Note: the PDK is modified. The flow below ran on ASAP7 with modified .lib files, in which the cells' delays, pin capacitances and power were randomly rescaled. The results are therefore not those of the original ASAP7. The other PDK files (.lef, .gds, wire RC) are unchanged.

$ cat config.mk
export PLATFORM = asap7
export DESIGN_NAME = ecc_scrub8
export DESIGN_NICKNAME = d
export VERILOG_FILES = /design/src/rtl/ecc_scrub8.sv
export SDC_FILE = /design/constraint.sdc
export NUM_CORES = 1
export LEC_CHECK = 0
export ABC_AREA = 0
export CAP_MARGIN = 40
export CORE_MARGIN = 2.5
export CORE_UTILIZATION = 60
export CORNER = TC
export CTS_CLUSTER_SIZE = 28
export DETAILED_ROUTE_END_ITERATION = 10
export DONT_BUFFER_PORTS = 1
export PLACE_DENSITY = 0.9
export REMOVE_ABC_BUFFERS = 1
export SLEW_MARGIN = 10
export SYNTH_ARGS = -nofsm -noshare
export SYNTH_HDL_FRONTEND = slang
export SYNTH_SLANG_ARGS = --single-unit
export TC_NLDM_LIB_FILES = /design/modified/asap7sc7p5t_AO_RVT_TT_nldm_211120.lib /design/modified/asap7sc7p5t_INVBUF_RVT_TT_nldm_220122.lib /design/modified/asap7sc7p5t_OA_RVT_TT_nldm_211120.lib /design/modified/asap7sc7p5t_SIMPLE_RVT_TT_nldm_211120.lib /design/modified/asap7sc7p5t_SEQ_RVT_TT_nldm_220123.lib
$ cat constraint.sdc
# times in ps, capacitances in fF
create_clock -name clk -period 250 [get_ports clk]
set_input_delay 37.5 -clock clk [delete_from_list [all_inputs] [get_ports clk]]
set_output_delay 37.5 -clock clk [all_outputs]
set_load 10 [all_outputs]
$ cat src/rtl/ecc_scrub8.sv
`default_nettype none
// ============================================================================
// Module   : ecc_scrub8
// Brief    : Hamming(12,8) SEC RAM controller with a user port and a background
//            scrubber. Define ECC_RDWB_EN to also repair words on user reads.
// Revision : 1.0 - initial release
// ============================================================================
module ecc_scrub8 #(
    parameter int ADDR_W       = 8,
    parameter int SCRUB_PERIOD = 1024
) (
    input  logic              clk,
    input  logic              rst,
    input  logic              scrub_en,
    input  logic              usr_req,
    input  logic              usr_wr,
    input  logic [ADDR_W-1:0] usr_addr,
    input  logic [7:0]        usr_wdat,
    output logic              usr_ack,
    output logic              usr_rvld,
    output logic [7:0]        usr_rdat,
    output logic              usr_cerr,
    output logic              usr_uerr,
    output logic              mem_ce,
    output logic              mem_we,
    output logic [ADDR_W-1:0] mem_addr,
    output logic [11:0]       mem_wdat,
    input  logic [11:0]       mem_rdat,
    output logic              scrub_done,
    output logic [15:0]       err_cnt
);

    localparam int                c_TMR_W    = $clog2(SCRUB_PERIOD);
    localparam logic [c_TMR_W-1:0] c_TMR_LAST = c_TMR_W'(SCRUB_PERIOD - 1);
    localparam logic [ADDR_W-1:0]  c_ADDR_MAX = {ADDR_W{1'b1}};

    localparam logic [2:0] c_IDLE = 3'd0;
    localparam logic [2:0] c_UWR  = 3'd1;
    localparam logic [2:0] c_URD  = 3'd2;
    localparam logic [2:0] c_UCHK = 3'd3;
    localparam logic [2:0] c_SRD  = 3'd4;
    localparam logic [2:0] c_SCHK = 3'd5;
    localparam logic [2:0] c_SWB  = 3'd6;
`ifdef ECC_RDWB_EN
    localparam logic [2:0] c_UWB  = 3'd7;
`endif

    logic [2:0]         r_state;
    logic [ADDR_W-1:0]  r_saddr;
    logic [c_TMR_W-1:0] r_timer;
    logic               r_pend;
    logic               r_usr_last;

    logic [11:0] w_enc;
    logic [3:0]  w_syn;
    logic        w_cerr;
    logic        w_uerr;
    logic [11:0] w_fixed;
    logic [7:0]  w_rdat;
    logic        w_scrub_end;

    // Codeword bit i is Hamming position i+1; parity bits sit at positions 1,2,4,8.
    function automatic logic [11:0] f_encode(input logic [7:0] d);
        logic p1, p2, p4, p8;
        p1 = d[0] ^ d[1] ^ d[3] ^ d[4] ^ d[6];
        p2 = d[0] ^ d[2] ^ d[3] ^ d[5] ^ d[6];
        p4 = d[1] ^ d[2] ^ d[3] ^ d[7];
        p8 = d[4] ^ d[5] ^ d[6] ^ d[7];
        return {d[7], d[6], d[5], d[4], p8, d[3], d[2], d[1], p4, d[0], p2, p1};
    endfunction

    assign w_enc    = f_encode(usr_wdat);
    assign w_syn[0] = ^{mem_rdat[0], mem_rdat[2], mem_rdat[4], mem_rdat[6], mem_rdat[8], mem_rdat[10]};
    assign w_syn[1] = ^{mem_rdat[1], mem_rdat[2], mem_rdat[5], mem_rdat[6], mem_rdat[9], mem_rdat[10]};
    assign w_syn[2] = ^{mem_rdat[3], mem_rdat[4], mem_rdat[5], mem_rdat[6], mem_rdat[11]};
    assign w_syn[3] = ^{mem_rdat[7], mem_rdat[8], mem_rdat[9], mem_rdat[10], mem_rdat[11]};
    assign w_cerr   = (w_syn != 4'd0) && (w_syn <= 4'd12);
    assign w_uerr   = (w_syn >= 4'd13);
    assign w_fixed  = w_cerr ? (mem_rdat ^ (12'd1 << (w_syn - 4'd1))) : mem_rdat;
    assign w_rdat   = {w_fixed[11:8], w_fixed[6:4], w_fixed[2]};

    assign w_scrub_end = ((r_state == c_SCHK) && !w_cerr) || (r_state == c_SWB);

    always_ff @(posedge clk or posedge rst) begin
        if (rst) begin
            r_state    <= c_IDLE;
            r_saddr    <= '0;
            r_timer    <= '0;
            r_pend     <= 1'b0;
            r_usr_last <= 1'b0;
            usr_ack    <= 1'b0;
            usr_rvld   <= 1'b0;
            usr_rdat   <= '0;
            usr_cerr   <= 1'b0;
            usr_uerr   <= 1'b0;
            mem_ce     <= 1'b0;
            mem_we     <= 1'b0;
            mem_addr   <= '0;
            mem_wdat   <= '0;
            scrub_done <= 1'b0;
            err_cnt    <= '0;
        end else begin
            mem_ce     <= 1'b0;
            mem_we     <= 1'b0;
            usr_ack    <= 1'b0;
            usr_rvld   <= 1'b0;
            scrub_done <= 1'b0;

            // A timer expiry on the same edge a scrub finishes keeps the new request.
            if (!scrub_en) begin
                r_timer <= '0;
                r_pend  <= 1'b0;
            end else if (r_timer == c_TMR_LAST) begin
                r_timer <= '0;
                r_pend  <= 1'b1;
            end else begin
                r_timer <= r_timer + c_TMR_W'(1);
                if (w_scrub_end) r_pend <= 1'b0;
            end

            case (r_state)
                c_IDLE: begin
                    r_usr_last <= 1'b0;
                    // Right after a user access a pending scrub takes the next slot.
                    if (usr_req && !(r_pend && r_usr_last)) begin
                        r_usr_last <= 1'b1;
                        mem_ce     <= 1'b1;
                        mem_addr   <= usr_addr;
                        usr_ack    <= 1'b1;
                        if (usr_wr) begin
                            mem_we   <= 1'b1;
                            mem_wdat <= w_enc;
                            r_state  <= c_UWR;
                        end else begin
                            r_state  <= c_URD;
                        end
                    end else if (r_pend) begin
                        mem_ce   <= 1'b1;
                        mem_addr <= r_saddr;
                        r_state  <= c_SRD;
                    end
                end
                c_UWR: r_state <= c_IDLE;
                c_URD: r_state <= c_UCHK;
                c_UCHK: begin
                    usr_rvld <= 1'b1;
                    usr_rdat <= w_rdat;
                    usr_cerr <= w_cerr;
                    usr_uerr <= w_uerr;
                    if (w_cerr && (err_cnt != 16'hFFFF)) err_cnt <= err_cnt + 16'd1;
`ifdef ECC_RDWB_EN
                    if (w_cerr) begin
                        mem_ce   <= 1'b1;
                        mem_we   <= 1'b1;
                        mem_wdat <= w_fixed;
                        r_state  <= c_UWB;
                    end else begin
                        r_state  <= c_IDLE;
                    end
`else
                    r_state <= c_IDLE;
`endif
                end
`ifdef ECC_RDWB_EN
                c_UWB: r_state <= c_IDLE;
`endif
                c_SRD: r_state <= c_SCHK;
                c_SCHK: begin
                    if (w_cerr) begin
                        mem_ce   <= 1'b1;
                        mem_we   <= 1'b1;
                        mem_wdat <= w_fixed;
                        if (err_cnt != 16'hFFFF) err_cnt <= err_cnt + 16'd1;
                        r_state  <= c_SWB;
                    end else begin
                        r_saddr    <= r_saddr + ADDR_W'(1);
                        scrub_done <= (r_saddr == c_ADDR_MAX);
                        r_state    <= c_IDLE;
                    end
                end
                c_SWB: begin
                    r_saddr    <= r_saddr + ADDR_W'(1);
                    scrub_done <= (r_saddr == c_ADDR_MAX);
                    r_state    <= c_IDLE;
                end
                default: r_state <= c_IDLE;
            endcase
        end
    end

endmodule
`default_nettype wire

$ cat asap7_excerpts/config.mk
# Some lines of asap7/config.mk
# A value set with ?= is a default, which the design's own settings replace.
export DONT_USE_CELLS          = *x1p*_ASAP7* *xp*_ASAP7*
export DONT_USE_CELLS          += SDF* ICG*
export MIN_ROUTING_LAYER       ?= M2
export MIN_CLK_ROUTING_LAYER   ?= M4
export MAX_ROUTING_LAYER       ?= M7
$ cat asap7_excerpts/tech.lef
# Some lines of asap7/lef/asap7_tech_1x_201209.lef
LAYER M2
  TYPE ROUTING ;
  DIRECTION HORIZONTAL ;
  WIDTH 0.018 ;
  PITCH 0.045 0.036 ;
END M2
LAYER M3
  TYPE ROUTING ;
  DIRECTION VERTICAL ;
  PITCH 0.036 ;
  WIDTH 0.018 ;
END M3
LAYER M4
  TYPE ROUTING ;
  DIRECTION HORIZONTAL ;
  PITCH 0.048 ;
  WIDTH 0.024 ;
END M4
LAYER M5
  TYPE ROUTING ;
  DIRECTION VERTICAL ;
  PITCH 0.048 ;
  WIDTH 0.024 ;
END M5
LAYER M6
  TYPE ROUTING ;
  DIRECTION HORIZONTAL ;
  PITCH 0.064 ;
  WIDTH 0.032 ;
END M6
LAYER M7
  TYPE ROUTING ;
  DIRECTION VERTICAL ;
  PITCH 0.064 ;
  WIDTH 0.032 ;
  TYPE ROUTING ;
  DIRECTION VERTICAL ;
END M7
# Some lines of asap7/lef/asap7sc7p5t_28_R_1x_220121a.lef
SITE asap7sc7p5t
  CLASS CORE ;
  SIZE 0.054 BY 0.270 ;
END asap7sc7p5t
$ cat asap7_excerpts/setRC.tcl
# Some lines of asap7/setRC.tcl
# kohm/um and fF/um, for estimates until the routed wires are extracted.
set_layer_rc -layer M2 -resistance 4.62311E-02 -capacitance 1.84542E-01
set_layer_rc -layer M3 -resistance 3.63251E-02 -capacitance 1.53955E-01
set_layer_rc -layer M4 -resistance 2.03083E-02 -capacitance 1.89434E-01
set_layer_rc -layer M5 -resistance 1.93005E-02 -capacitance 1.71593E-01
set_layer_rc -layer M6 -resistance 1.18619E-02 -capacitance 1.76146E-01
set_layer_rc -layer M7 -resistance 1.25311E-02 -capacitance 1.47030E-01
set_wire_rc -signal -resistance 3.23151E-02 -capacitance 1.73323E-01
set_wire_rc -clock -resistance 5.13971E-02 -capacitance 1.44549E-01
$ cat asap7_excerpts/modified/cells.lib
/* Modified .lib (not the original ASAP7 values) */
/* An excerpt, not the whole library; the values are the modified ones that the flow read. Cells:
   for some kinds of gate, the type with the most instances after synthesis of run 1. Some cells of
   the worst setup path after layout of run 1 are included. Some of that path's arcs have their
   delay table, with only the index points near the path's slews and loads. Further tables are
   examples, with their first few index points only. All files have the units and conditions of the
   first. Everything else is left out. */
/* /design/modified/asap7sc7p5t_AO_RVT_TT_nldm_211120.lib (modified) */
library (asap7sc7p5t_AO_RVT_TT_nldm_211120) {
  delay_model : table_lookup;
  capacitive_load_unit (1,ff);
  leakage_power_unit : "1pW";
  time_unit : "1ps";
  voltage_unit : "1V";
  nom_voltage : 0.7;
  lu_table_template (delay_template_7x7_x1) {
    variable_1 : input_net_transition;
    variable_2 : total_output_net_capacitance;
  }
  cell (AO21x1_ASAP7_75t_R) {
    area : 0.08748;
    leakage_power () {
      value : 237.813;
    }
    pin (Y) {
      direction : output;
      function : "(A1 * A2) + (B)";
      timing () {
        related_pin : "A1";
        timing_sense : positive_unate;
        timing_type : combinational;
        cell_rise (delay_template_7x7_x1) {
          index_1 ("5, 10, 20");
          index_2 ("0.72, 1.44, 2.88");
          values ( \
            "8.41425, 10.0657, 13.0667", \
            "8.97335, 10.6241, 13.6222", \
            "10.0003, 11.6528, 14.6571" \
          );
        }
      }
    }
    pin (A1) {
      direction : input;
      capacitance : 0.4337;
      rise_capacitance : 0.4337;
      fall_capacitance : 0.427034;
    }
    pin (A2) {
      direction : input;
      capacitance : 0.444616;
      rise_capacitance : 0.444616;
      fall_capacitance : 0.444296;
    }
    pin (B) {
      direction : input;
      capacitance : 0.445175;
      rise_capacitance : 0.440318;
      fall_capacitance : 0.445175;
    }
  }
}
/* /design/modified/asap7sc7p5t_INVBUF_RVT_TT_nldm_220122.lib (modified) */
library (asap7sc7p5t_INVBUF_RVT_TT_nldm_211120) {
  lu_table_template (delay_template_7x7_x1) {
    variable_1 : input_net_transition;
    variable_2 : total_output_net_capacitance;
  }
  power_lut_template (power_template_7x7_x1) {
    variable_1 : input_transition_time;
    variable_2 : total_output_net_capacitance;
  }
  cell (BUFx2_ASAP7_75t_R) {
    area : 0.0729;
    leakage_power () {
      value : 132.333;
    }
    pin (Y) {
      direction : output;
      function : "A";
      timing () {
        related_pin : "A";
        timing_sense : positive_unate;
        timing_type : combinational;
        cell_rise (delay_template_7x7_x1) {
          index_1 ("5, 10");
          index_2 ("1.44, 2.88");
          values ( \
            "11.826, 14.1413", \
            "13.0674, 15.3341" \
          );
        }
      }
    }
    pin (A) {
      direction : input;
      capacitance : 0.55565;
      rise_capacitance : 0.55565;
      fall_capacitance : 0.555599;
    }
  }
  cell (INVx1_ASAP7_75t_R) {
    area : 0.04374;
    leakage_power () {
      value : 72.1339;
    }
    pin (Y) {
      direction : output;
      function : "!A";
      timing () {
        related_pin : "A";
        timing_sense : negative_unate;
        timing_type : combinational;
        cell_rise (delay_template_7x7_x1) {
          index_1 ("5, 10, 20");
          index_2 ("0.72, 1.44, 2.88");
          values ( \
            "5.80201, 8.26665, 13.0834", \
            "7.30746, 9.75736, 14.5428", \
            "9.73829, 12.8256, 17.7783" \
          );
        }
      }
      internal_power () {
        related_pin : "A";
        rise_power (power_template_7x7_x1) {
          index_1 ("5, 10");
          index_2 ("0.72, 1.44");
          values ( \
            "0.122792, 0.126005", \
            "0.117399, 0.12043" \
          );
        }
      }
    }
    pin (A) {
      direction : input;
      capacitance : 0.675722;
      rise_capacitance : 0.675722;
      fall_capacitance : 0.675415;
    }
  }
}
/* /design/modified/asap7sc7p5t_OA_RVT_TT_nldm_211120.lib (modified) */
library (asap7sc7p5t_OA_RVT_TT_nldm_211120) {
  lu_table_template (delay_template_7x7_x1) {
    variable_1 : input_net_transition;
    variable_2 : total_output_net_capacitance;
  }
  cell (OA211x2_ASAP7_75t_R) {
    area : 0.11664;
    leakage_power () {
      value : 171.122;
    }
    pin (Y) {
      direction : output;
      function : "(A1 * B * C) + (A2 * B * C)";
      timing () {
        related_pin : "A1";
        timing_sense : positive_unate;
        timing_type : combinational;
        cell_rise (delay_template_7x7_x1) {
          index_1 ("5, 10, 20");
          index_2 ("1.44, 2.88, 5.76");
          values ( \
            "15.6295, 18.1169, 22.2698", \
            "16.4666, 18.9571, 23.1051", \
            "18.3055, 20.7869, 24.9227" \
          );
        }
      }
    }
    pin (A1) {
      direction : input;
      capacitance : 0.497854;
      rise_capacitance : 0.492785;
      fall_capacitance : 0.497854;
    }
    pin (A2) {
      direction : input;
      capacitance : 0.527246;
      rise_capacitance : 0.526984;
      fall_capacitance : 0.527246;
    }
    pin (B) {
      direction : input;
      capacitance : 0.401688;
      rise_capacitance : 0.401688;
      fall_capacitance : 0.3953;
    }
    pin (C) {
      direction : input;
      capacitance : 0.412543;
      rise_capacitance : 0.412543;
      fall_capacitance : 0.403773;
    }
  }
}
/* /design/modified/asap7sc7p5t_SIMPLE_RVT_TT_nldm_211120.lib (modified) */
library (asap7sc7p5t_SIMPLE_RVT_TT_nldm_211120) {
  lu_table_template (delay_template_7x7_x1) {
    variable_1 : input_net_transition;
    variable_2 : total_output_net_capacitance;
  }
  power_lut_template (power_template_7x7_x1) {
    variable_1 : input_transition_time;
    variable_2 : total_output_net_capacitance;
  }
  cell (AND2x2_ASAP7_75t_R) {
    area : 0.08748;
    pin (Y) {
      direction : output;
      function : "(A * B)";
      timing () {
        related_pin : "B";
        timing_sense : positive_unate;
        timing_type : combinational;
        cell_rise (delay_template_7x7_x1) {
          index_1 ("5, 10, 20, 40");
          index_2 ("1.44, 2.88");
          values ( \
            "18.0303, 21.3897", \
            "19.5691, 22.9221", \
            "22.4038, 25.7321", \
            "27.1426, 30.5523" \
          );
        }
      }
    }
    pin (A) {
      direction : input;
      capacitance : 0.376994;
      rise_capacitance : 0.376994;
      fall_capacitance : 0.36668;
    }
    pin (B) {
      direction : input;
      capacitance : 0.410531;
      rise_capacitance : 0.410299;
      fall_capacitance : 0.410531;
    }
  }
  cell (AND3x1_ASAP7_75t_R) {
    area : 0.08748;
    leakage_power () {
      value : 106.806;
    }
    pin (Y) {
      direction : output;
      function : "(A * B * C)";
    }
    pin (A) {
      direction : input;
      capacitance : 0.460009;
      rise_capacitance : 0.4595;
      fall_capacitance : 0.460009;
    }
    pin (B) {
      direction : input;
      capacitance : 0.431352;
      rise_capacitance : 0.431352;
      fall_capacitance : 0.422059;
    }
    pin (C) {
      direction : input;
      capacitance : 0.430786;
      rise_capacitance : 0.430786;
      fall_capacitance : 0.420636;
    }
  }
  cell (NAND2x1_ASAP7_75t_R) {
    area : 0.08748;
    leakage_power () {
      value : 164.224;
    }
    pin (Y) {
      direction : output;
      function : "(!A) + (!B)";
      timing () {
        related_pin : "A";
        timing_sense : negative_unate;
        timing_type : combinational;
        cell_rise (delay_template_7x7_x1) {
          index_1 ("5, 10");
          index_2 ("0.72, 1.44, 2.88");
          values ( \
            "6.74512, 8.67185, 12.4298", \
            "7.86013, 9.8501, 13.5955" \
          );
        }
      }
    }
    pin (A) {
      direction : input;
      capacitance : 0.851557;
      rise_capacitance : 0.851557;
      fall_capacitance : 0.820415;
    }
    pin (B) {
      direction : input;
      capacitance : 0.851685;
      rise_capacitance : 0.850405;
      fall_capacitance : 0.851685;
    }
  }
  cell (NOR2x1_ASAP7_75t_R) {
    area : 0.08748;
    leakage_power () {
      value : 168.229;
    }
    pin (Y) {
      direction : output;
      function : "(!A * !B)";
      timing () {
        related_pin : "B";
        timing_sense : negative_unate;
        timing_type : combinational;
        cell_rise (delay_template_7x7_x1) {
          index_1 ("5, 10, 20");
          index_2 ("0.72, 1.44");
          values ( \
            "5.67175, 7.7024", \
            "6.70228, 8.78329", \
            "8.47175, 10.9194" \
          );
        }
      }
    }
    pin (A) {
      direction : input;
      capacitance : 0.791074;
      rise_capacitance : 0.761357;
      fall_capacitance : 0.791074;
    }
    pin (B) {
      direction : input;
      capacitance : 0.803572;
      rise_capacitance : 0.803572;
      fall_capacitance : 0.801621;
    }
  }
  cell (OR3x1_ASAP7_75t_R) {
    area : 0.08748;
    leakage_power () {
      value : 160.034;
    }
    pin (Y) {
      direction : output;
      function : "(A) + (B) + (C)";
    }
    pin (A) {
      direction : input;
      capacitance : 0.544188;
      rise_capacitance : 0.544188;
      fall_capacitance : 0.542259;
    }
    pin (B) {
      direction : input;
      capacitance : 0.508817;
      rise_capacitance : 0.498404;
      fall_capacitance : 0.508817;
    }
    pin (C) {
      direction : input;
      capacitance : 0.50908;
      rise_capacitance : 0.497695;
      fall_capacitance : 0.50908;
    }
  }
  cell (OR4x1_ASAP7_75t_R) {
    area : 0.10206;
    pin (Y) {
      direction : output;
      function : "(A) + (B) + (C) + (D)";
      timing () {
        related_pin : "D";
        timing_sense : positive_unate;
        timing_type : combinational;
        cell_fall (delay_template_7x7_x1) {
          index_1 ("10, 20");
          index_2 ("0.72, 1.44, 2.88, 5.76");
          values ( \
            "20.7265, 22.9585, 26.5874, 32.6662", \
            "21.752, 23.9955, 27.6239, 33.6988" \
          );
        }
      }
    }
    pin (A) {
      direction : input;
      capacitance : 0.548481;
      rise_capacitance : 0.548481;
      fall_capacitance : 0.545098;
    }
    pin (B) {
      direction : input;
      capacitance : 0.507707;
      rise_capacitance : 0.497788;
      fall_capacitance : 0.507707;
    }
    pin (C) {
      direction : input;
      capacitance : 0.503955;
      rise_capacitance : 0.494067;
      fall_capacitance : 0.503955;
    }
    pin (D) {
      direction : input;
      capacitance : 0.521853;
      rise_capacitance : 0.510409;
      fall_capacitance : 0.521853;
    }
  }
  cell (TIEHIx1_ASAP7_75t_R) {
    area : 0.04374;
    leakage_power () {
      value : 1.02589;
    }
    pin (H) {
      direction : output;
      function : "1";
    }
  }
  cell (XNOR2x2_ASAP7_75t_R) {
    area : 0.16038;
    leakage_power () {
      value : 295.671;
    }
    pin (Y) {
      direction : output;
      function : "(A * B) + (!A * !B)";
      timing () {
        related_pin : "A";
        timing_sense : positive_unate;
        timing_type : combinational;
        when : "B";
        cell_rise (delay_template_7x7_x1) {
          index_1 ("5, 10, 20");
          index_2 ("1.44, 2.88, 5.76");
          values ( \
            "13.6299, 15.9301, 19.8804", \
            "14.3485, 16.6485, 20.5995", \
            "15.7478, 18.0401, 21.9765" \
          );
        }
      }
      internal_power () {
        related_pin : "B";
        when : "!A";
        rise_power (power_template_7x7_x1) {
          index_1 ("5, 10");
          index_2 ("1.44, 2.88");
          values ( \
            "0.426031, 0.43285", \
            "0.422587, 0.429123" \
          );
        }
      }
    }
    pin (A) {
      direction : input;
      capacitance : 1.00183;
      rise_capacitance : 0.997445;
      fall_capacitance : 1.00183;
    }
    pin (B) {
      direction : input;
      capacitance : 0.968558;
      rise_capacitance : 0.968558;
      fall_capacitance : 0.860843;
    }
  }
}
/* /design/modified/asap7sc7p5t_SEQ_RVT_TT_nldm_220123.lib (modified) */
library (asap7sc7p5t_SEQ_RVT_TT_nldm_220123) {
  lu_table_template (delay_template_7x7) {
    variable_1 : input_net_transition;
    variable_2 : total_output_net_capacitance;
  }
  power_lut_template (passive_power_template_7x1) {
    variable_1 : input_transition_time;
  }
  cell (DFFASRHQNx1_ASAP7_75t_R) {
    area : 0.37908;
    leakage_power () {
      value : 493.429;
    }
    pin (QN) {
      direction : output;
      function : "IQN";
      timing () {
        related_pin : "CLK";
        timing_sense : non_unate;
        timing_type : rising_edge;
        cell_fall (delay_template_7x7) {
          index_1 ("20, 40, 80");
          index_2 ("2.88, 5.76");
          values ( \
            "39.0453, 46.2984", \
            "42.1059, 49.3611", \
            "46.5451, 53.8023" \
          );
        }
      }
    }
    pin (CLK) {
      direction : input;
      capacitance : 0.374948;
      rise_capacitance : 0.374948;
      fall_capacitance : 0.373488;
      internal_power () {
        when : "(!D * !RESETN * !SETN * !QN)";
        rise_power (passive_power_template_7x1) {
          index_1 ("5, 10");
          values ( \
            "0.253663, 0.250903" \
          );
        }
      }
    }
    pin (D) {
      direction : input;
      capacitance : 0.45496;
      rise_capacitance : 0.45496;
      fall_capacitance : 0.452592;
    }
    pin (RESETN) {
      direction : input;
      capacitance : 0.59923;
      rise_capacitance : 0.59923;
      fall_capacitance : 0.597232;
    }
    pin (SETN) {
      direction : input;
      capacitance : 0.874355;
      rise_capacitance : 0.872564;
      fall_capacitance : 0.874355;
    }
    ff (IQN,IQNN) {
      clear : "!SETN";
      clocked_on : "CLK";
      next_state : "!D";
      preset : "!RESETN";
    }
  }
}
The following results are with the modified .lib, not the original.
== Cells and area after synthesis of run 1, for the excerpt's cell types ==
{| class="wikitable"
|+ Cells by type
! cell !! number !! total area (µm²)
|-
| DFFASRHQNx1 || 74 || 28.052
|-
| INVx1 || 69 || 3.018
|-
| XNOR2x2 || 44 || 7.057
|-
| NAND2x1 || 31 || 2.712
|-
| OA211x2 || 22 || 2.566
|-
| OR3x1 || 17 || 1.487
|-
| AND3x1 || 15 || 1.312
|-
| AO21x1 || 15 || 1.312
|-
| OR4x1 || 13 || 1.327
|-
| AND2x2 || 12 || 1.050
|-
| BUFx2 || 10 || 0.729
|-
| NOR2x1 || 4 || 0.350
|-
| TIEHIx1 || 1 || 0.044
|-
| types not in the excerpt (19) || 85 || 10.804
|-
| total || 412 || 61.819
|}

== Worst setup path after layout of run 1, arc by arc ==
Extracted parasitics: loads include the wires, and delays are computed at the effective capacitance, not at the whole load.

* Path kind: flip-flop to flip-flop
* Launch clock arrival: 41.8 ps

{| class="wikitable"
|+ Arc by arc
! cell !! timing arc !! transitions !! wire delay to the input (ps) !! input slew (ps) !! output load (fF) !! arc delay (ps)
|-
| DFFASRHQNx1 || CLK -> QN || rise -> fall || 0.0 || 22.3 || 4.89 || 44.0
|-
| OR5x1 || B -> Y || fall -> fall || 0.5 || 29.6 || 3.36 || 32.5
|-
| OR5x1 || D -> Y || fall -> fall || 0.3 || 19.8 || 3.21 || 33.4
|-
| OR4x1 || D -> Y || fall -> fall || 0.4 || 19.2 || 2.03 || 25.3
|-
| NOR2x1 || B -> Y || fall -> rise || 0.2 || 13.2 || 0.82 || 7.5
|-
| OR4x2 || D -> Y || rise -> rise || 0.1 || 9.2 || 11.58 || 20.4
|-
| OR3x1 || C -> Y || rise -> rise || 1.7 || 32.7 || 1.75 || 14.4
|-
| AND2x2 || B -> Y || rise -> rise || 0.2 || 10.7 || 0.73 || 18.1
|}

* Arrival time: 241.0 ps
* Data required time: 282.9 ps
* Slack: 42.0 ps

The following results are with the modified .lib, not the original.
==> results of run 1 <==
## cells in the final DEF (no fill, tap or decap), drive strengths merged
| cell type | n |
|---|---|
| AND5 | 1 |
| AND3 | 15 |
| INV | 74 |
| AO32 | 1 |
| AO211 | 1 |
| OR2 | 10 |
| OAI21 | 8 |
| AO21 | 15 |
| NOR2 | 4 |
| OA21 | 13 |
| OR3 | 17 |
| TIEHI | 74 |
| XOR2 | 11 |
| DFFASRHQN | 74 |
| XNOR2 | 52 |
| AOI21 | 10 |
| OAI22 | 1 |
| OR5 | 4 |
| AND4 | 4 |
| AND2 | 13 |
| OA31 | 2 |
| OA211 | 22 |
| BUF | 18 |
| OR4 | 19 |
| NAND2 | 31 |
## stage by stage
step                hold slack, ps  cell area [sq um]  power, mW
floorplan                     27.5               64.0       1.51
global placement              28.5               66.5       1.59
detailed placement            28.7               66.5       1.60
CTS                          0.896               68.1       1.81
global route                  1.29               68.1       1.86
finish                        5.41               68.1       1.80
## final timing paths
kind	start	end	slack [ps]	depth (start not counted)
setup / recovery	err_cnt[1]	err_cnt[7]	42	7
hold / removal	usr_addr[7]	mem_addr[7]	5	3
setup reg to reg	err_cnt[1]	err_cnt[7]	42	7
hold reg to reg	mem_addr[4]	mem_addr[4]	28	1
max in group asynchronous	rst	usr_rdat[6]	167	2
min in group asynchronous	rst	r_saddr[3]	12	1
## synthesized netlist by cell type (all sizes together)
| master | number |
|---|---|
| AND2 | 13 |
| AND3 | 15 |
| AND4 | 4 |
| AND5 | 1 |
| AO21 | 15 |
| AO211 | 1 |
| AO32 | 1 |
| AOI21 | 10 |
| BUF | 13 |
| DFFASRHQN | 74 |
| INV | 70 |
| NAND2 | 31 |
| NOR2 | 4 |
| OA21 | 13 |
| OA211 | 22 |
| OA31 | 2 |
| OAI21 | 8 |
| OAI22 | 1 |
| OR2 | 10 |
| OR3 | 17 |
| OR4 | 19 |
| OR5 | 4 |
| TIEHI | 1 |
| XNOR2 | 52 |
| XOR2 | 11 |
## report_power, final
group | internal, mW | switching (mW)
clock network | 0.104 | 0.111
registers | 0.496 | 0.112
logic | 0.313 | 0.668
## kinds of logic (layout without fill, tap and decap cells)
family	after synthesis	in the layout
AO/OA/AOI/OAI	73	73
XOR/XNOR	63	63
buffers and inverters	83	92
flip-flops	74	74
other	1	74
AND/OR/NAND/NOR	118	118
## cell type report
cell class	count	area [sq um]
fill	479	30.0
multi-input combinational	254	29.7
sequential	74	28.1
tie	74	3.24
inverter	70	3.09
tap	72	2.10
clock buffer	12	1.17
timing repair buffer	6	0.554
clock inverter	4	0.277
## flip-flops by register name, summed over array words and instances (netlist names), 3 cells and up
register  cells
mem_addr      8
usr_rdat      8
r_state       3
mem_wdat     12
r_timer      10
err_cnt      16
r_saddr       8
## critical path: stages (launching register included)
cell and delay (ps):
DFFASRHQNx1 44, OR5x1 32, OR5x1 33, OR4x1 25, NOR2x1 8, OR4x2 20, OR3x1 14, AND2x2 18
## per-layer routing
| layer | vias to the layer above | global-route usage (%) | wire length, um |
|---|---|---|---|
| M1 | 1418 | - | - |
| M2 | 2176 | 12.4 | 380 |
| M3 | 271 | 11.6 | 542 |
| M4 | 56 | 3.61 | 175 |
| M5 | 0 | 3.08 | 86 |
| M6 | 0 | 0 | 0 |
| M7 | - | 0 | 0 |
## repair_timing
action,CTS,global route
hold buffers,1,1
endpoints found under the hold margin,7,4
resized for setup,0,0
==> Implementation_results.wiki, run 1 <==
{| class="wikitable"
! Metric !! Value
|-
| Outcome || completed
|-
| Count of port buffers added during placement || 0
|-
| Area added between synthesis and finish || 10.2%
|-
| Number of standard-cell rows in the floorplan || 36
|-
| Maximum net fanout on the critical path || 14
|-
| Pins over their slew limit || 0
|-
| Root Driver || BUFx2
|-
| Portion of the clock cycle consumed by the worst path in the final layout || around 83%
|-
| Sum of overflow across all layers after global routing || 0
|-
| Detailed-route via count || roughly 4,000
|-
| Vias in the first global route || between 3,000 and 4,000
|-
| Setup crit start kind || flip-flop
|-
| Power density normalized to cell area || around 26,000 nW/um^2
|-
| Post-Syn Instances || about 400
|-
| Fraction of layout instances using a drive strength above 1 || about 30%
|-
| Die span in y || ~15 um
|-
| Count of final hold-check violations || 0
|-
| Ant. Diodes || 0
|-
| Aggregate negative setup slack || 0 ps
|-
| Post-detailed-route DRC marker count || 0
|-
| Setup crit end kind || flip-flop
|-
| Die footprint || 230 sq um
|-
| Worst setup slack after layout || 42.0 ps
|-
| Total I/O pin count || between 80 and 90
|-
| Register area share after synthesis || between 40 and 50%
|-
| Final nets || 522
|-
| Number of synthesized register bits || 74
|-
| Top cells by area, synth || DFFASRHQNx1 (45%), XNOR2x2 (11%), INVx1 (4.9%), NAND2x1 (4.4%), OA211x2 (4.2%)
|-
| Syn Std Cell Area || 61.8 sq um
|-
| Mean Syn Cell Area || ~0.15 sq um
|-
| Fraction of the mapped netlist area in adder cells || 0%
|-
| Deepest level of the CTS H-tree || 3
|-
| Max Clock Freq || roughly 4800 MHz
|-
| Die width || 15.2 um
|-
| Post-layout util || slightly below 70%
|-
| Core area || 98.2 sq um
|-
| RSZ-0062 raised after global routing || no
|-
| CTS tree || built
|-
| Min Tclk post-route || roughly 210 ps
|-
| Data required time at the worst endpoint || 283 ps
|-
| Final GP Congestion || about 0.53
|-
| CP Class || reg2reg
|-
| Distinct cell type count of the synthesized netlist || 32
|-
| Number of non-filler instances in the completed layout || around 570
|-
| Initial Util || 63.0%
|-
| Leakage power total || 61.6 nW
|-
| Post-CTS setup buffer count || 0
|-
| DRC marker count from the first detailed-route iteration || between 70 and 80
|-
| Setup WS pre-CTS || 12.0 ps
|-
| Final WL || around 1200 um
|-
| Final HPWL from detailed placement || approximately 950 um
|-
| Maximum number of pins on one net before global-route repair || 39
|-
| Post-synthesis cell type with the largest combined area || DFFASRHQNx1
|-
| Share of the synthesized netlist area taken by xor and xnor gates || between 15 and 20%
|-
| Detail-routed via count per cell || 6.93
|-
| Finish-stage setup viols || 0
|-
| Share of the synthesized area in the top cell type || 45.4%
|-
| First-pass GRT wire length || approximately 1800 um
|-
| Worst Path Arrival || between 200 and 250 ps
|-
| Clock Sink Count || 74
|-
| Detailed Routing Iterations Pass 1 || 3
|-
| Yosys warnings || 1
|-
| Average detailed-routed wire length per instance || roughly 2.1 um
|-
| Number of nets with antenna violations after routing || 0
|-
| Clock skew after layout || ~4.5 ps
|-
| Clock latency at the later pin of the worst-skew pair || between 40 and 50 ps
|-
| Type of the most critical hold path || in2reg
|-
| Number of buffers added by the clock tree synthesis step || 9
|-
| Clock buffer depth || 2
|-
| Pin slew with the least headroom to its limit || about 120 ps
|-
| Synthesized-area fraction occupied by ao, oa, aoi and oai cells || 13.3%
|-
| GRT Util Overall || 6.21%
|-
| Simple-gate portion of the synthesized area || 18.1%
|-
| Total instance count after detailed placement || 548
|-
| Worst slew margin relative to its limit || a little over three fifths
|-
| Peak supply drop || a little under 10,000 uV
|-
| Max cap viols || 0
|-
| CTS clk-pin slew, worst paths || 25 ps
|-
| Largest family of logic cells by synthesized area || simple AND/OR/NAND/NOR gates
|}
Power figures use the tool's default switching activity.
==> run 2, diff against run 1 <==
Settings changed: ABC_AREA 0 to 1.
Clock period 250 ps to 210 ps, I/O delays scaled along.
The following results are with the modified .lib, not the original.
==> run 2 against run 1 <==
  * Flip-flop and latch count did not move
  * Hold slack got worse by 2.4 ps
  * Synthesized cell count rose by 33%
  * Utilization rose by 0.85 points
  * Combinational power rose by 49%
  * Critical path type unchanged
  * First-iteration DRC count rose by 27%
  * Sequential share of layout area fell by 7.9 points
  * Power rose by 44%
  * Critical endpoint is now mem_wdat[8]
  * Clock power rose by 97%
==> Implementation_results.wiki, run 2 <==
{| class="wikitable"
! Metric !! Value
|-
| Outcome || completed
|-
| Fraction of layout instances using a drive strength above 1 || 18.3%
|-
| Reg with most FFs || err_cnt
|-
| Maximum net fanout on the critical path || 15
|-
| Portion of the clock cycle consumed by the worst path in the final layout || 89.9%
|-
| Global-route M4 utilization || 3.91%
|-
| Clock Sink Count || 74
|-
| Die width || ~16 um
|-
| Finish-stage setup viols || 0
|-
| Main synth FF type || DFFASRHQNx1
|-
| Max cap viols || 0
|-
| Final hold slack || ~3 ps
|-
| Maximum number of pins on one net before global-route repair || just under 60
|-
| Distinct cell type count of the synthesized netlist || 31
|-
| Min Tclk post-route || 189 ps
|-
| Power density normalized to cell area || ~31,000 nW/um^2
|-
| Mean Syn Cell Area || between 0.1 and 0.15 sq um
|-
| Commonest non-fill, non-tap cell in the layout || AOI21x1
|-
| Syn Std Cell Area || 74.8 sq um
|-
| Top cells by area, synth || DFFASRHQNx1 (38%), AOI21x1 (14%), NAND2x1 (6.0%), NOR2x1 (6.0%), XOR2x2 (5.4%)
|-
| Count of port buffers added during placement || 0
|-
| Pins over their slew limit || 0
|-
| CTS tree || built
|-
| Vias in the first global route || around 4,800
|-
| CTS clk-pin slew, worst paths || ~16 ps
|-
| Total I/O pin count || between 80 and 90
|-
| Total instance count after detailed placement || 699
|-
| R2r setup slk || 21 ps
|-
| Sum of overflow across all layers after global routing || 0
|-
| Top library cells by usage in the layout, fill and taps aside || AOI21x1 (89), INVx1 (86), DFFASRHQNx1 (74), TIEHIx1 (74)
|-
| Area added between synthesis and finish || 12.9%
|-
| Peak supply drop || 18,900 uV
|-
| Count of final hold-check violations || 0
|-
| Number of nets with antenna violations after routing || 0
|-
| Ant. Diodes || 0
|-
| Initial Util || between 60% and 70%
|-
| Root Driver || BUFx4
|-
| Worst Reg-to-Reg Cells || 8
|-
| Max Clock Freq || 5290 MHz
|-
| Number of non-filler instances in the completed layout || roughly 740
|-
| Setup crit start kind || flip-flop
|-
| Clock buffer depth || 2
|-
| Registers with the most flip-flops || err_cnt x16, mem_wdat x12, r_timer x10
|-
| Detailed Routing Iterations Pass 1 || 4
|-
| Aggregate negative setup slack || 0 ps
|-
| Worst Path Arrival || 221 ps
|-
| Worst slew margin relative to its limit || 69.0%
|-
| Most frequent cell after synthesis || AOI21x1
|-
| Flip-flop count of the largest register, all copies and words added || 16
|-
| First-pass GRT wire length || about 2500 um
|-
| M2 GRT Util || around 14%
|-
| Detail-routed via count per cell || 6.97
|-
| DRC marker count from the first detailed-route iteration || 98
|-
| Final WL || approximately 1600 um
|-
| Clock latency at the later pin of the worst-skew pair || 42 ps
|-
| CP Class || reg2reg
|-
| Worst hold path cell count || 3
|-
| Detailed-route via count || 5,164
|-
| Clock skew after layout || around 2.7 ps
|-
| GRT Util Overall || roughly 7.3%
|-
| Post-Syn Instances || 549
|-
| Final HPWL from detailed placement || between 1000 and 1500 um
|-
| Number of buffers added by the clock tree synthesis step || 9
|-
| GR M3 Demand/Resource || roughly 15%
|-
| Register area share after synthesis || 37.5%
|-
| Deepest level of the CTS H-tree || 3
|-
| Final GP Congestion || ~0.54
|-
| RSZ-0062 raised after global routing || no
|-
| Share of the synthesized area in the top cell type || ~38%
|-
| Yosys warnings || 1
|-
| Power Total || between 2 and 3 mW
|-
| Resize count post-CTS || 0
|-
| Number of standard-cell rows in the floorplan || 40
|-
| Post-detailed-route DRC marker count || 0
|-
| Share of flip-flops with an asynchronous set or reset || 100%
|-
| Commonest cells post-synth || AOI21x1 (89), INVx1 (86), DFFASRHQNx1 (74)
|-
| Pin slew with the least headroom to its limit || between 90 and 100 ps
|-
| Average detailed-routed wire length per instance || 2.14 um
|-
| Hold path startpoint || usr_addr[1]
|-
| Post-synthesis cell type with the largest combined area || DFFASRHQNx1
|-
| Start of the worst register-to-register path || r_state[0]
|-
| Die footprint || 261 sq um
|-
| Core area || between 100 and 150 sq um
|-
| Setup crit end kind || flip-flop
|-
| Most heavily used metal layer in global routing || M3
|-
| Data required time at the worst endpoint || between 200 and 250 ps
|-
| Number of synthesized register bits || 74
|-
| Origin of the worst setup path || r_state[0]
|-
| Die span in y || between 15 and 20 um
|-
| Type of the most critical hold path || in2reg
|-
| Leakage power total || approximately 84 nW
|-
| Final nets || approximately 700
|}
run 2: changes by cell type in the layout (fill, tap and decap cells not counted), moves of 9 or more:
cell      change
BUFx4         +9
AOI21x1      +79
AO21x1       +22
BUFx3        +10
NAND2x1      +20
OA211x2      -22
AND3x1        -9
NOR2x1       +47
OR4x1         -9
XNOR2x2      -39
BUFx2        +14
AOI211x1     +13
XOR2x2       +16
INVx1        +18
run 2: path summary, 6_finish.rpt:
kind,end
worst max-delay path,mem_wdat[8]
worst min-delay path,mem_addr[1]
worst max register to register,mem_wdat[8]
worst min register to register,r_saddr[3]
max in group asynchronous,usr_rdat[2]
min in group asynchronous,r_timer[3]
run 2: logic make-up after synthesis:
group / count (synthesis) / synth area share, %
XOR/XNOR: 34 / 7.37
other: 1 / 0.0585
buffers and inverters: 111 / 7.89
AO/OA/AOI/OAI: 174 / 27.3
AND/OR/NAND/NOR: 155 / 19.9
flip-flops: 74 / 37.5
run 2: layer usage:
metal | part of all wire, % | wire length, um
M7 | 0 | 0
M6 | 0 | 0
M5 | 5.3 | 84
M4 | 15 | 231
M3 | 50 | 785
M2 | 30 | 483
run 2: per-stage QoR:
step	worst slack [ps]	utilization [%]	cell area, sq um
2_1_floorplan	14.1	-	76.2
3_3_place_gp	36.3	66.6	80.0
3_5_place_dp	28.0	66.7	80.1
4_1_cts	23.6	69.8	83.9
5_1_grt	14.2	70.3	84.4
6_report	21.1	70.3	84.4
run 2: final cells by class:
class	instances	area [sq um]
Tap cell	80	2.33
Timing Repair Buffer	42	3.47
Tie cell	74	3.24
Fill cell	601	35.7
Inverter	92	4.13
Clock buffer	13	2.20
Clock inverter	3	0.204
Sequential cell	74	28.1
Multi-Input combinational cell	363	40.8
run 2: repair_timing:
| item | 4_1_cts | 5_1_grt |
|---|---|---|
| hold endpoints to repair | 43 | 7 |
| hold buffers | 19 | 7 |
| setup buffers | 0 | 0 |
| setup endpoints to repair | 0 | 0 |
run 2: critical path, stage by stage (launching register included):
cell,delay [ps]
DFFASRHQNx1,39
NAND2x1,18
NOR2x1,12
INVx1,17
NOR2x1,14
AND2x4,29
INVx2,30
AOI21x1,9
AOI21x1,6
run 2: where the power goes:
| part | switching [mW] | total, mW | internal [mW] | leakage, nW |
|---|---|---|---|---|
| registers | 0.114 | 0.715 | 0.601 | 22.1 |
| logic | 1.01 | 1.46 | 0.442 | 58.5 |
| clock network | 0.145 | 0.424 | 0.280 | 3.32 |
==> run 3, diff against run 2 <==
Settings changed: ABC_AREA 1 to not set, CTS_BUF_LIST set to BUFx2_ASAP7_75t_R BUFx4_ASAP7_75t_R BUFx8_ASAP7_75t_R.
The following results are with the modified .lib, not the original.
==> run 3 against run 2 <==
  * Maximum frequency is 4.9% lower
  * Count of clock-buffer cells in the layout is 4 lower
  * Hold slack better by 1.3 ps
  * Critical path type unchanged
  * Critical endpoint is now err_cnt[0]
  * Largest power group unchanged
==> Implementation_results.wiki, run 3 (synthesized netlist as in run 1, its figures left out) <==
{| class="wikitable"
! Metric !! Value
|-
| Outcome || completed
|-
| Switching share of power || ~50%
|-
| Slowest stage cell, crit path || DFFASRHQNx1
|-
| Worst Path Arrival || about 240 ps
|-
| Count of final hold-check violations || 0
|-
| Longest individual stage delay on the worst path || 38 ps
|-
| Worst hold path cell count || 2
|-
| Clock Sink Count || 74
|-
| Clock skew after layout || 4.33 ps
|-
| Pins over their slew limit || 0
|-
| Data required time at the worst endpoint || roughly 250 ps
|-
| Setup crit end kind || flip-flop
|-
| Finish-stage setup viols || 0
|-
| Total I/O pin count || 84
|-
| Ant. Diodes || 0
|-
| Worst slew margin relative to its limit || a little over two thirds
|-
| Initial Util || a little over three fifths
|-
| Final nets || about 550
|-
| Peak supply drop || 11,400 uV
|-
| Detailed Routing Iterations Pass 1 || 3
|-
| Worst Reg-to-Reg Cells || 7
|-
| Start of the worst register-to-register path || err_cnt[2]
|-
| Top library cells by usage in the layout, fill and taps aside || DFFASRHQNx1 (74), TIEHIx1 (74), INVx1 (69), XNOR2x2 (44), NAND2x1 (31)
|-
| Clock buffer depth || 2
|-
| Final HPWL from detailed placement || roughly 990 um
|-
| Int Power || around 1.1 mW
|-
| Leakage power total || 64.5 nW
|-
| Final GP Congestion || roughly 0.54
|-
| Min Tclk post-route || ~200 ps
|-
| Number of buffers inserted by hold repair at cts || 9
|-
| Total net switching power || roughly 1.1 mW
|-
| Setup crit start kind || flip-flop
|-
| Average detailed-routed wire length per instance || just over 2 um
|-
| Max cap viols || 0
|-
| Post-layout util || 71.8%
|-
| Power density normalized to cell area || around 30,000 nW/um^2
|-
| Flip-flop count of the largest register, all copies and words added || 16
|-
| Sequential fraction of design power || between 30 and 40%
|-
| Detailed-routing wirelength on M2 || ~390 um
|-
| First-pass GRT wire length || between 1500 and 2000 um
|-
| Fraction of layout instances using a drive strength above 1 || 34.0%
|-
| R2r setup slk || 11 ps
|-
| Number of buffers added by the clock tree synthesis step || 9
|-
| Type of the most critical hold path || in2reg
|-
| CTS clk-pin slew, worst paths || around 25 ps
|-
| Aggregate negative setup slack || 0 ps
|-
| Combinational power share || between 50% and 60%
|-
| Maximum number of pins on one net before global-route repair || 53
|-
| CP Class || reg2reg
|-
| Deepest level of the CTS H-tree || 3
|-
| Most common cell type on the critical path || OR5x1
|-
| Count of port buffers added during placement || 0
|-
| Pin slew with the least headroom to its limit || ~95 ps
|-
| Terminus of the critical flop-to-flop path || err_cnt[0]
|-
| Clock latency at the later pin of the worst-skew pair || ~42 ps
|-
| Detail-routed via count per cell || around 6.6
|-
| Number of nets with antenna violations after routing || 0
|-
| Resize count post-CTS || 0
|-
| Root Driver || BUFx2
|-
| Registers with the most flip-flops || err_cnt x16, mem_wdat x12, r_timer x10
|-
| CTS tree || built
|-
| Clock network fraction of total power || between 9 and 10%
|-
| Die width || ~15 um
|-
| Number of standard-cell rows in the floorplan || 36
|-
| Reg with most FFs || err_cnt
|-
| DRC marker count from the first detailed-route iteration || slightly below 100
|-
| Detailed-route via count || between 3,000 and 4,000
|-
| Vias in the first global route || around 3,800
|-
| Final WL || around 1200 um
|-
| Hold path startpoint || usr_req
|-
| M4 routed WL || ~180 um
|-
| Worst hold path endpoint || mem_addr[4]
|-
| Post-CTS setup buffer count || 0
|-
| Routed length on M3 || about 590 um
|-
| Portion of the clock cycle consumed by the worst path in the final layout || 94.5%
|-
| Core area || 98.2 sq um
|-
| Max Clock Freq || 5040 MHz
|-
| Die span in y || 15.2 um
|-
| Cells along the critical path || OR5x1 > OR5x1 > OR4x1 > NOR2x1 > OR4x2 > BUFx3 > XNOR2x2
|-
| Sum of overflow across all layers after global routing || 0
|-
| Post-detailed-route DRC marker count || 0
|-
| Die footprint || around 230 sq um
|-
| Maximum net fanout on the critical path || 14
|-
| GRT Util Overall || ~6.5%
|-
| Total of fill cells in the finished design || 484
|-
| RSZ-0062 raised after global routing || no
|-
| Area added between synthesis and finish || 14.0%
|}
-- run 3: cell types whose count changed in the layout (fill, tap and decap cells not counted), sizes merged, moves of 9 or more --
cell,delta
XNOR2,+45
AOI21,-79
OA211,+22
NAND2,-24
AO21,-22
NOR2,-52
XOR2,-16
INV,-18
AND3,+9
OR4,+15
AOI211,-13
-- run 3: power by group through the flow --
| stage | registers, mW | clock network, mW | logic [mW] |
|---|---|---|---|
| after floorplan | 0.714 | 0 | 1.08 |
| after global placement | 0.719 | 0 | 1.25 |
| after detailed placement | 0.727 | 0 | 1.26 |
| after CTS | 0.716 | 0.203 | 1.27 |
| after global routing | 0.727 | 0.217 | 1.31 |
| final | 0.716 | 0.200 | 1.26 |
-- run 3: critical path: cells and delay by family (launching register included) --
kind | cells | cell delay [ps]
xor gates and xnor gates | 1 | 20
buffers and inverters | 1 | 15
DFF | 1 | 38
and+or+nand+nor | 5 | 118
-- run 3: per-layer routing --
metal | global-route usage (%) | up-vias | share of wire, %
M5 | 2.77 | 0 | 6.4
M1 | - | 1477 | -
M7 | 0 | - | 0
M2 | 12.4 | 2174 | 32
M6 | 0 | 0 | 0
M3 | 12.8 | 266 | 48
M4 | 3.68 | 51 | 14
-- run 3: area by class of cell --
type	instances	area, sq um	area share (%)
multi-input combinational	254	29.7	42.1
sequential	74	28.1	39.8
tie	74	3.24	4.59
timing repair buffer	38	3.22	4.57
inverter	70	3.09	4.39
tap	72	2.10	2.98
clock buffer	9	0.656	0.931
clock inverter	7	0.467	0.662
-- run 3: per-stage QoR --
stage                     hold WS, ps  instances  total power, mW  setup slack, ps  cell area (sq um)
after global routing             1.63        598             2.25             5.51               70.5
final                            4.28        598             2.18             11.5               70.5
after floorplan                  27.5        472             1.79            -11.4               64.0
after global placement           28.5        571             1.96             2.00               68.6
after detailed placement         28.7        571             1.99           0.0617               68.6
after CTS                      0.0823        596             2.19             12.6               70.3
-- run 3: worst max-delay path by stage --
| stage | slack, ps | cells after the start | startpoint | end |
|---|---|---|---|---|
| after floorplan | -11 | 7 | mem_rdat[2] | scrub_done |
| after global placement | 2 | 7 | mem_rdat[11] | scrub_done |
| after detailed placement | 0.06 | 7 | mem_rdat[11] | scrub_done |
| after CTS | 13 | 7 | err_cnt[2] | err_cnt[0] |
| after global routing | 6 | 7 | err_cnt[2] | err_cnt[13] |
| final | 11 | 7 | err_cnt[2] | err_cnt[0] |
